### config.mk
export PLATFORM = asap7
export DESIGN_NAME = piso_serializer
export DESIGN_NICKNAME = d
export VERILOG_FILES = /design/src/rtl/piso_serializer.sv
export SDC_FILE = /design/constraint.sdc
export NUM_CORES = 1
export LEC_CHECK = 0
export ABC_AREA = 1
export BUFFER_PORTS_ARGS = -buffer_cell BUFx2_ASAP7_75t_R
export CAP_MARGIN = 25
export CORE_AREA = 0.8 0.8 5.5 5.7
export CORNER = TC
export CTS_CLUSTER_SIZE = 8
export DETAILED_ROUTE_END_ITERATION = 12
export DIE_AREA = 0 0 6.3 6.5
export PLACE_DENSITY = 0.8
export SLEW_MARGIN = 20
export SYNTH_ARGS = -nofsm -noshare
export SYNTH_HDL_FRONTEND = slang
export SYNTH_SLANG_ARGS = --single-unit
### constraint.sdc
# times in ps, capacitances in fF
create_clock -name clk -period 498 [get_ports clk]
set_clock_uncertainty 5 [all_clocks]
set_input_delay 49.8 -clock clk [delete_from_list [all_inputs] [get_ports clk]]
set_output_delay 49.8 -clock clk [all_outputs]
set_load 0.5 [all_outputs]
### src/rtl/piso_serializer.sv
// -----------------------------------------------------------------------------
// piso_serializer
//   Parallel-in, serial-out transmitter. A word accepted on the load
//   valid/ready interface is shifted out one bit per accepted beat on the
//   serial valid/ready interface. The frame is N beats, ending with ser_last.
//
//   Optional feature (macro PISO_PARITY_EN): an even-parity bit of the loaded
//   word is sent as one extra beat after the data. The frame then becomes
//   N+1 beats, and ser_last marks only the parity beat.
//
// Parameters:
//   N          data word width in bits (>= 2)
//   LSB_FIRST  1 = bit 0 is sent first, 0 = bit N-1 is sent first
//
// Ports:
//   clk         clock, rising edge
//   reset       asynchronous active-high reset
//   load_data   parallel word to transmit
//   load_valid  load_data is valid
//   load_ready  block can accept a word (IDLE)
//   ser_out     current serial bit (0 when ser_valid is low)
//   ser_valid   ser_out is valid (SHIFT)
//   ser_last    current beat is the final beat of the frame
//   ser_ready   receiver accepts the current beat
//   busy        a frame is in progress
// -----------------------------------------------------------------------------
module piso_serializer #(
    parameter int N         = 8,
    parameter bit LSB_FIRST = 1'b1
) (
    input  logic         clk,
    input  logic         reset,
    input  logic [N-1:0] load_data,
    input  logic         load_valid,
    output logic         load_ready,
    output logic         ser_out,
    output logic         ser_valid,
    output logic         ser_last,
    input  logic         ser_ready,
    output logic         busy
);

    localparam int CW = $clog2(N + 1);

`ifdef PISO_PARITY_EN
    localparam int BEATS = N + 1;
`else
    localparam int BEATS = N;
`endif

    localparam logic [CW-1:0] LAST_BEAT = CW'(BEATS - 1);

    typedef enum logic {
        IDLE  = 1'b0,
        SHIFT = 1'b1
    } state_t;

    state_t         state;
    state_t         state_next;
    logic [N-1:0]   shift_reg;
    logic [N-1:0]   shift_next;
    logic [CW-1:0]  count;
    logic [CW-1:0]  count_next;
    logic           data_bit;
    logic [N-1:0]   shifted;

`ifdef PISO_PARITY_EN
    logic           parity_reg;
    logic           parity_next;
`endif

    // The output end of the shift register depends on the bit order; the
    // register always moves toward that end and fills with zeros.
    assign data_bit = LSB_FIRST ? shift_reg[0] : shift_reg[N-1];
    assign shifted  = LSB_FIRST ? {1'b0, shift_reg[N-1:1]}
                                : {shift_reg[N-2:0], 1'b0};

    always_ff @(posedge clk or posedge reset) begin
        if (reset) begin
            state      <= IDLE;
            shift_reg  <= '0;
            count      <= '0;
`ifdef PISO_PARITY_EN
            parity_reg <= 1'b0;
`endif
        end else begin
            state      <= state_next;
            shift_reg  <= shift_next;
            count      <= count_next;
`ifdef PISO_PARITY_EN
            parity_reg <= parity_next;
`endif
        end
    end

    // Outputs are purely state-based, so a stalled beat (ser_ready low)
    // presents the same bit, last flag and valid until it is accepted.
    always_comb begin
        state_next  = state;
        shift_next  = shift_reg;
        count_next  = count;
`ifdef PISO_PARITY_EN
        parity_next = parity_reg;
`endif
        load_ready  = 1'b0;
        ser_valid   = 1'b0;
        ser_last    = 1'b0;
        ser_out     = 1'b0;
        busy        = 1'b0;

        case (state)
            IDLE: begin
                load_ready = 1'b1;
                if (load_valid) begin
                    shift_next  = load_data;
                    count_next  = '0;
`ifdef PISO_PARITY_EN
                    parity_next = ^load_data;
`endif
                    state_next  = SHIFT;
                end
            end

            SHIFT: begin
                busy      = 1'b1;
                ser_valid = 1'b1;
                ser_last  = (count == LAST_BEAT);
`ifdef PISO_PARITY_EN
                // Beat index N is the trailing parity beat.
                ser_out   = (count == CW'(N)) ? parity_reg : data_bit;
`else
                ser_out   = data_bit;
`endif
                if (ser_ready) begin
                    shift_next = shifted;
                    count_next = count + 1'b1;
                    if (count == LAST_BEAT) begin
                        state_next = IDLE;
                    end
                end
            end

            default: begin
                state_next = IDLE;
            end
        endcase
    end

endmodule

==> results.json, run 1 <==
{
  "maxCapViolCount": 0,
  "cts_root_buffer": "BUFx2",
  "wirelength_um": 157,
  "status": "complete, no violations",
  "yosysWarnings": 1,
  "synth-adder-area-share_pct": 0,
  "grtUsageTotal_pct": 5.47,
  "htree_levels": 1,
  "grt_pass1_wl_um": 278,
  "max_freq_mhz": 3790,
  "area_delta_synth_final_pct": 21.4,
  "ant_nets": 0,
  "ys_ff_latch": 13,
  "postCtsSetupRepairBufs": 0,
  "antenna_cells": 0,
  "viasPerCell": 5.06,
  "cts.path.max_buffers": 2,
  "syn_area_um2": 11.4,
  "wire_per_inst_um": 1.12,
  "timing_max_transition_violations_final": 0,
  "multi_input_area_um2": 5.38,
  "die_height_um": 6.50,
  "fp.dieW_um": 6.30,
  "required_ps": 443,
  "cts_tree": "done",
  "reg2reg_slack_ps": 247,
  "synthSimpleGateAreaFrac_pct": 23.8,
  "ctsResizeCount": 0,
  "path_max_fanout": 18,
  "cts.reportedPaths.clkPinSlew_ps": 24,
  "grt_max_degree": 19,
  "synth_cell_types": 16,
  "cts_sinks": 13,
  "largest_reg_flops": 8,
  "insertion_delay_ps": 42,
  "dieArea_um2": 41.0,
  "synth_compound_area_share_pct": 22.0,
  "final.setup.tns_ps": 0,
  "dpl.hpwl_um": 128,
  "reg2reg_depth": 6,
  "routabilityCongestion": 0.481,
  "cp-end-kind": "primary output",
  "numCtsBuffers": 3,
  "syn_inst": 75,
  "period_share_pct": 53.0,
  "mostFrequentLayoutCell": "BUFx2",
  "synth_comb_area_leader": "simple AND/OR/NAND/NOR gates",
  "finalSetupViolCount": 0,
  "crit_start": "state",
  "io_pins": 17,
  "first_pass_iters": 2,
  "worstPathArrival_ps": 209,
  "crit-reg2reg-launch": "state",
  "leakage_nw": 9.48,
  "synth_xor_area_share_pct": 1.41,
  "utilization_pct": 61.3,
  "syn_avg_cell_area_um2": 0.152,
  "r2r_end": "shift_reg[6]",
  "post-route-cell-area_um2": 13.8,
  "synth_top_cell_area_share_pct": 43.2,
  "layout_common_cells": "BUFx2, NAND2x1, OAI21x1",
  "fill_cells": 132,
  "grt_overflow": 0,
  "critPathLaunchType": "flip-flop",
  "hold_viol_final": 0,
  "port_buffers": 16,
  "postPlaceCellArea_um2": 13.5,
  "core-area_um2": 22.6,
  "power.density_mw_per_mm2": 9420,
  "cts-hold-fix-buffers": 0,
  "regArea_um2": 4.93,
  "crit_end": "ser_last",
  "drive_above_1_share_pct": 26.9,
  "grt_setup_unrepaired": "no",
  "drt_iter0_drc": 1,
  "drc_errors": 0,
  "grt_pass1_vias": 682,
  "yosysTopAreaCell": "DFFASRHQNx1",
  "fin_crit_ps": 264,
  "initial_utilization_pct": 50.5,
  "synthTopCellsByArea": "DFFASRHQNx1, OAI21x1, NAND2x1, BUFx12f, NAND2x2",
  "vias": 709,
  "tightestPinTransition_ps": 109,
  "hp-class": "in2reg",
  "rows": 18,
  "timing.slew.headroom_pct": 66.0,
  "fin_nets": 117,
  "crit_type": "reg2out",
  "ir_drop_mv": 2.78,
  "ys_seq_area_share_pct": 43.2
}
[per-layer routing]
metal	up-vias	GRT usage [%]	routed length, um
M5	0	3.74	8
M7	-	0	0
M4	15	1.61	8
M1	282	-	-
M2	381	11.1	59
M3	31	10.6	81
M6	0	0	0
[logic make-up after synthesis]
family	Yosys count
flops	13
simple gates	29
buf+inv	10
compound gates	21
xor+xnor	1
other cells	1
[worst min-delay path by stage]
stage,start,to,slack (ps),depth (start not counted)
after floorplan,load_data[7],shift_reg[7],49,2
after CTS,load_data[7],shift_reg[7],19,3
after detailed placement,shift_reg[0],shift_reg[0],53,1
after global routing,load_data[7],shift_reg[7],17,3
final,load_data[7],shift_reg[7],19,3
after global placement,shift_reg[0],shift_reg[0],52,1
[report_power, final]
part	total (mW)	switching, mW	internal (mW)	leakage, nW
clock network	0.0182	0.0100	0.00815	0.273
registers	0.0531	0.0106	0.0425	2.08
logic	0.0590	0.0352	0.0238	7.13
total	0.130	0.0559	0.0745	9.48
[critical path, cell delays in order (launching register included)]
cell and delay (ps):
DFFASRHQNx1 58, BUFx3 45, INVx8 17, AND3x1 26, BUFx2 18
[synth_stat cells]
cell         instances
AND2x2               2
AND3x1               1
AOI21x1              2
BUFx12f              2
BUFx2                1
BUFx3                1
DFFASRHQNx1         13
INVx1                5
INVx8                1
NAND2x1             18
NAND2x2              3
NOR2x1               5
OAI21x1             17
OAI22x1              2
TIEHIx1              1
XNOR2x2              1
[final cells by class]
cell class | count | area share (%)
tap | 36 | 7.59
clock buffer | 4 | 2.11
tie | 13 | 4.11
sequential | 13 | 35.6
inverter | 6 | 2.63
multi-input combinational | 51 | 38.9
timing repair buffer | 17 | 9.06
[through the flow]
stage | hold slack, ps | power, mW | setup WS [ps] | cells
global placement | 52.5 | 0.113 | 249 | 136
global route | 17.0 | 0.137 | 226 | 140
detailed placement | 53.3 | 0.114 | 247 | 136
floorplan | 49.3 | 0.110 | 279 | 87
finish | 19.0 | 0.130 | 234 | 140
CTS | 18.7 | 0.131 | 233 | 140
Power figures use the tool's default switching activity.
==> run 2: changes to the inputs <==
--- a/config.mk
+++ b/config.mk
@@ -8,12 +8,12 @@
 export ABC_AREA = 1
 export BUFFER_PORTS_ARGS = -buffer_cell BUFx2_ASAP7_75t_R
 export CAP_MARGIN = 25
-export CORE_AREA = 0.8 0.8 5.5 5.7
+export CORE_AREA = 0.8 0.8 5.8 6
 export CORNER = TC
 export CTS_CLUSTER_SIZE = 8
 export DETAILED_ROUTE_END_ITERATION = 12
-export DIE_AREA = 0 0 6.3 6.5
-export PLACE_DENSITY = 0.8
+export DIE_AREA = 0 0 6.6 6.8
+export PLACE_DENSITY = 0.75
 export SLEW_MARGIN = 20
 export SYNTH_ARGS = -nofsm -noshare
 export SYNTH_HDL_FRONTEND = slang
==> constraint.sdc (replaced) <==
# times in ps, capacitances in fF
create_clock -name clk -period 240 [get_ports clk]
set_clock_uncertainty 5 [all_clocks]
set_input_delay 24 -clock clk [delete_from_list [all_inputs] [get_ports clk]]
set_output_delay 24 -clock clk [all_outputs]
set_load 0.5 [all_outputs]
==> run 2 against run 1 <==
Compared with the run above: global-route usage grew 0.36 points; sequential power grew 110%; largest cell class unchanged; utilization shrank 5.6 points; critical path depth shrank 1; die area grew 9.6%; power grew 110%; sequential cell count is the same; combinational power grew 110%; first-iteration DRC count grew to 11 times the previous value; sequential share of layout area shrank 0.91 points; clock power grew 110%.
==> results.json, run 2 (same netlist as run 1, synthesis figures left out) <==
{
  "status": "complete, no violations",
  "wl_m3_um": 86,
  "insertion_delay_ps": 41,
  "htree_levels": 1,
  "grt_pass1_vias": 737,
  "reg2reg_slack_ps": 11,
  "area_delta_synth_final_pct": 24.5,
  "drive_above_1_share_pct": 29.6,
  "hp-start": "ser_ready",
  "cts_sinks": 13,
  "vias": 708,
  "required_ps": 211,
  "hp-class": "in2reg",
  "dieArea_um2": 44.9,
  "fp.dieW_um": 6.60,
  "core-area_um2": 25.5,
  "setup_ws_ps": 11.2,
  "wire_per_inst_um": 1.18,
  "grt_pass1_wl_um": 303,
  "wirelength_um": 172,
  "ir_drop_mv": 7.26,
  "cts_tree": "done",
  "worstPathArrival_ps": 200,
  "tightestPinTransition_ps": 111,
  "leakage_nw": 9.86,
  "m4WireLength_um": 11,
  "numCtsBuffers": 3,
  "layout_common_cells": "BUFx2, NAND2x1, OAI21x1",
  "crit_type": "reg2out",
  "dp.cells": 138,
  "cts.path.max_buffers": 2,
  "routabilityCongestion": 0.457,
  "wl_m2_um": 62,
  "initial_utilization_pct": 44.7,
  "place_ws_ps": 1.34,
  "maxCapViolCount": 0,
  "dpl.hpwl_um": 130,
  "largest_reg_flops": 8,
  "power.density_mw_per_mm2": 19300,
  "crit-reg2reg-launch": "state",
  "fin_crit_ps": 229,
  "finalSetupViolCount": 0,
  "port_buffers": 16,
  "grt_overflow": 0,
  "top_layer": "M5",
  "grt_setup_unrepaired": "no",
  "critPathLaunchType": "flip-flop",
  "final.setup.tns_ps": 0,
  "drc_errors": 0,
  "mostFrequentLayoutCell": "BUFx2",
  "path_max_fanout": 4,
  "hold_viol_final": 0,
  "ctsResizeCount": 0,
  "cp-end-kind": "primary output",
  "period_share_pct": 95.3,
  "viasPerCell": 4.85,
  "fin_nets": 121,
  "crit_start": "count[0]",
  "cts.reportedPaths.clkPinSlew_ps": 23,
  "stdcell_count": 146,
  "timing_max_transition_violations_final": 0,
  "timing.slew.headroom_pct": 65.4,
  "grt_max_degree": 19,
  "io_pins": 17,
  "cts_root_buffer": "BUFx2",
  "ant_nets": 0,
  "first_pass_iters": 2,
  "antenna_cells": 0,
  "drt_iter0_drc": 11,
  "grtUsageTotal_pct": 5.83,
  "die_height_um": 6.80,
  "max_freq_mhz": 4370,
  "utilization_pct": 55.7,
  "rows": 19
}
## run 2: critical path, stage by stage (launching register included)
cell	delay, ps
DFFASRHQNx1	79
NOR2x1	32
AND3x1	29
BUFx2	18
## run 2: through the flow
step	hold WS, ps	power, mW	cell area [um2]
2_1_floorplan	23.5	0.228	11.9
4_1_cts	7.30	0.276	14.2
3_3_place_gp	42.6	0.234	13.6
6_report	9.51	0.274	14.2
3_5_place_dp	42.1	0.236	13.6
5_1_grt	5.58	0.288	14.2
## run 2: final timing paths
| check | endpoint | cells after the start |
|---|---|---|
| min in group asynchronous | shift_reg[2] | 3 |
| setup / recovery | ser_last | 3 |
| max in group asynchronous | state | 3 |
| hold / removal | count[1] | 3 |
| hold reg to reg | shift_reg[0] | 1 |
| setup reg to reg | shift_reg[0] | 6 |
## run 2: repair_timing
item | CTS | global route
setup endpoints to repair | 2 | 0
endpoints found under the hold margin | 15 | 0
setup buffers | 1 | 0
hold buffers | 3 | 0
## run 2: report_power, final
part	internal [mW]	switching, mW
logic	0.0513	0.0741
registers	0.0883	0.0224
clock network	0.0169	0.0207
total	0.156	0.117
## run 2: routing by layer
metal / up-vias / GRT usage, %
M1: 290 / -
M2: 376 / 10.6
M3: 27 / 11.6
M4: 15 / 2.31
M5: 0 / 4.37
M6: 0 / 0
M7: - / 0
## run 2: area by class of cell
cell class,count,area [um2]
multi-input combinational,51,5.38
tap,38,1.11
timing repair buffer,21,1.56
sequential,13,4.93
clock buffer,4,0.292
inverter,6,0.365
fill,154,11.3
tie,13,0.569
==> run 3: changes to the inputs <==
--- a/config.mk
+++ b/config.mk
@@ -5,14 +5,13 @@
 export SDC_FILE = /design/constraint.sdc
 export NUM_CORES = 1
 export LEC_CHECK = 0
-export ABC_AREA = 1
 export BUFFER_PORTS_ARGS = -buffer_cell BUFx2_ASAP7_75t_R
 export CAP_MARGIN = 25
-export CORE_AREA = 0.8 0.8 5.8 6
+export CORE_AREA = 0.8 0.8 5.9 6.1
 export CORNER = TC
 export CTS_CLUSTER_SIZE = 8
 export DETAILED_ROUTE_END_ITERATION = 12
-export DIE_AREA = 0 0 6.6 6.8
+export DIE_AREA = 0 0 6.7 6.9
 export PLACE_DENSITY = 0.75
 export SLEW_MARGIN = 20
 export SYNTH_ARGS = -nofsm -noshare
==> run 3 against run 2 <==
Compared with the run above: non-clock buffer count increased by 4; critical path depth did not move; clock power about the same; die area up 3.0%; routed wire length up 28%; via count grew 28%; largest power group unchanged.
==> results.json, run 3 <==
{
  "async_flop_share_pct": 100,
  "ys_seq_area_share_pct": 40.8,
  "path_max_fanout": 6,
  "power_frac_clock_pct": 10.8,
  "cp_slowest_cell": "DFFASRHQNx1",
  "grt_pass1_vias": 850,
  "hold_viol_final": 0,
  "antenna_cells": 0,
  "syn_area_um2": 12.1,
  "yosysTopAreaCell": "DFFASRHQNx1",
  "layout_common_cells": "BUFx2, INVx1, DFFASRHQNx1, TIEHIx1, AO21x1",
  "internal_power_mw": 0.229,
  "worstPathArrival_ps": 203,
  "initial_utilization_pct": 46.4,
  "multi_input_area_um2": 5.48,
  "grt_max_degree": 18,
  "pwr-share-seq_pct": 37.8,
  "dpl.hpwl_um": 156,
  "synthTopCellsByArea": "DFFASRHQNx1, AO21x1, AND2x2, OA211x2, NAND2x1",
  "yosys-top-cells-count": "DFFASRHQNx1, INVx1, AO21x1",
  "timing_max_transition_violations_final": 0,
  "p_sw_share_pct": 34.7,
  "maxCapViolCount": 0,
  "required_ps": 211,
  "yosysWarnings": 1,
  "wirelength_um": 220,
  "max_freq_mhz": 4310,
  "critPathLaunchType": "flip-flop",
  "cts.reportedPaths.clkPinSlew_ps": 24,
  "hp-start": "load_data[5]",
  "crit-reg2reg-launch": "count[0]",
  "regArea_um2": 4.93,
  "period_share_pct": 96.6,
  "net-switching-power_mw": 0.121,
  "cts_tree": "done",
  "port_buffers": 16,
  "synth_top_cell_area_share_pct": 40.8,
  "cts_root_buffer": "BUFx2",
  "power.density_mw_per_mm2": 23100,
  "cp-end-kind": "primary output",
  "crit_type": "reg2out",
  "mostFrequentLayoutCell": "BUFx2",
  "viasPerCell": 5.61,
  "cts_sinks": 13,
  "final.setup.tns_ps": 0,
  "insertion_delay_ps": 41,
  "status": "complete, no violations",
  "leakage_nw": 10.3,
  "postPlaceCellArea_um2": 14.2,
  "dp.cells": 151,
  "hold_slack_ps": 11.1,
  "stdcell_count": 162,
  "ys.flop_type": "DFFASRHQNx1",
  "drc_errors": 0,
  "hp-class": "in2reg",
  "crit_family": "flip-flops",
  "numCtsBuffers": 3,
  "finalSetupViolCount": 0,
  "fin_crit_ps": 232,
  "grtUsageTotal_pct": 6.23,
  "largest_reg_flops": 8,
  "ant_nets": 0,
  "syn_inst": 90,
  "cts.path.max_buffers": 2,
  "core-area_um2": 26.0,
  "critPathBufInv": 2,
  "io_pins": 17,
  "crit_chain": "OR5x1 -> INVx1 -> BUFx2",
  "p_total_mw": 0.350,
  "tightestPinTransition_ps": 109,
  "wire_per_inst_um": 1.36,
  "die_height_um": 6.90,
  "grt_overflow": 0,
  "routabilityCongestion": 0.465,
  "ir_drop_mv": 7.53,
  "drive_above_1_share_pct": 41.9,
  "rows": 19,
  "crit_start": "count[1]",
  "fill_cells": 144,
  "post-route-cell-area_um2": 15.1,
  "dieArea_um2": 46.2,
  "max_stage_delay_ps": 82,
  "ys_ff_latch": 13,
  "pwr-share-comb_pct": 51.4,
  "timing.slew.headroom_pct": 65.9,
  "synth_cell_types": 25,
  "first_pass_iters": 2,
  "grt_pass1_wl_um": 358,
  "syn_avg_cell_area_um2": 0.134,
  "fp.dieW_um": 6.70,
  "drt_iter0_drc": 20,
  "fin_nets": 137,
  "htree_levels": 1,
  "area_delta_synth_final_pct": 25.1,
  "vias": 909
}
==> run 3: final timing paths <==
kind / end / slack (ps) / cells past startpoint
setup / recovery: ser_last / 8 / 3
hold / removal: shift_reg[5] / 11 / 3
setup reg to reg: count[3] / 23 / 4
hold reg to reg: shift_reg[6] / 70 / 2
max in group asynchronous: shift_reg[7] / 190 / 3
min in group asynchronous: shift_reg[0] / 15 / 3
==> run 3: logic make-up after synthesis <==
family / share of synthesized area (%)
AO/OA/AOI/OAI: 24.5
XOR/XNOR: 1.33
AND/OR/NAND/NOR: 19.5
flip-flops: 40.8
other: 0.362
buffers and inverters: 13.5
==> run 3: repair_timing <==
item                                    4_1_cts  5_1_grt
hold buffers                                  1        0
endpoints found under the setup margin        0        1
gates resized for setup                       0        1
setup buffers                                 0        6
endpoints found under the hold margin        13        0
==> run 3: final cells by class <==
cell class | count | area share (%)
repair buffers | 25 | 13.2
clock buffers | 4 | 1.93
well taps | 38 | 7.33
multi-input cells | 54 | 36.3
tie cells | 13 | 3.76
flip-flops and latches | 13 | 32.6
inverters | 15 | 4.92
==> run 3: per-stage QoR <==
step,worst slack [ps],utilization [%]
2_1_floorplan,40.7,-
3_3_place_gp,44.6,54.4
3_5_place_dp,40.6,54.4
4_1_cts,2.44,55.8
5_1_grt,-0.650,58.1
6_report,8.11,58.1
==> run 3: per-layer routing <==
metal / vias to the layer above / wire length (um) / track usage (%)
M3: 47 / 112 / 11.9
M5: 0 / 16 / 4.38
M2: 491 / 80 / 13.2
M7: - / 0 / 0
M1: 354 / - / -
M4: 17 / 10 / 1.33
M6: 0 / 0 / 0
==> run 3: worst register-to-register path: stages (launching register included) <==
cell and delay (ps):
DFFASRHQNx1 81, BUFx3 31, NOR2x1 15, AND5x1 49, AO21x2 21
==> run 3: power by group through the flow <==
stage	Clock (mW)	Combinational, mW	Sequential (mW)
after floorplan	0	0.145	0.131
after detailed placement	0	0.156	0.136
after global placement	0	0.153	0.135
final	0.0378	0.180	0.132
after global routing	0.0419	0.189	0.135
after CTS	0.0389	0.156	0.134
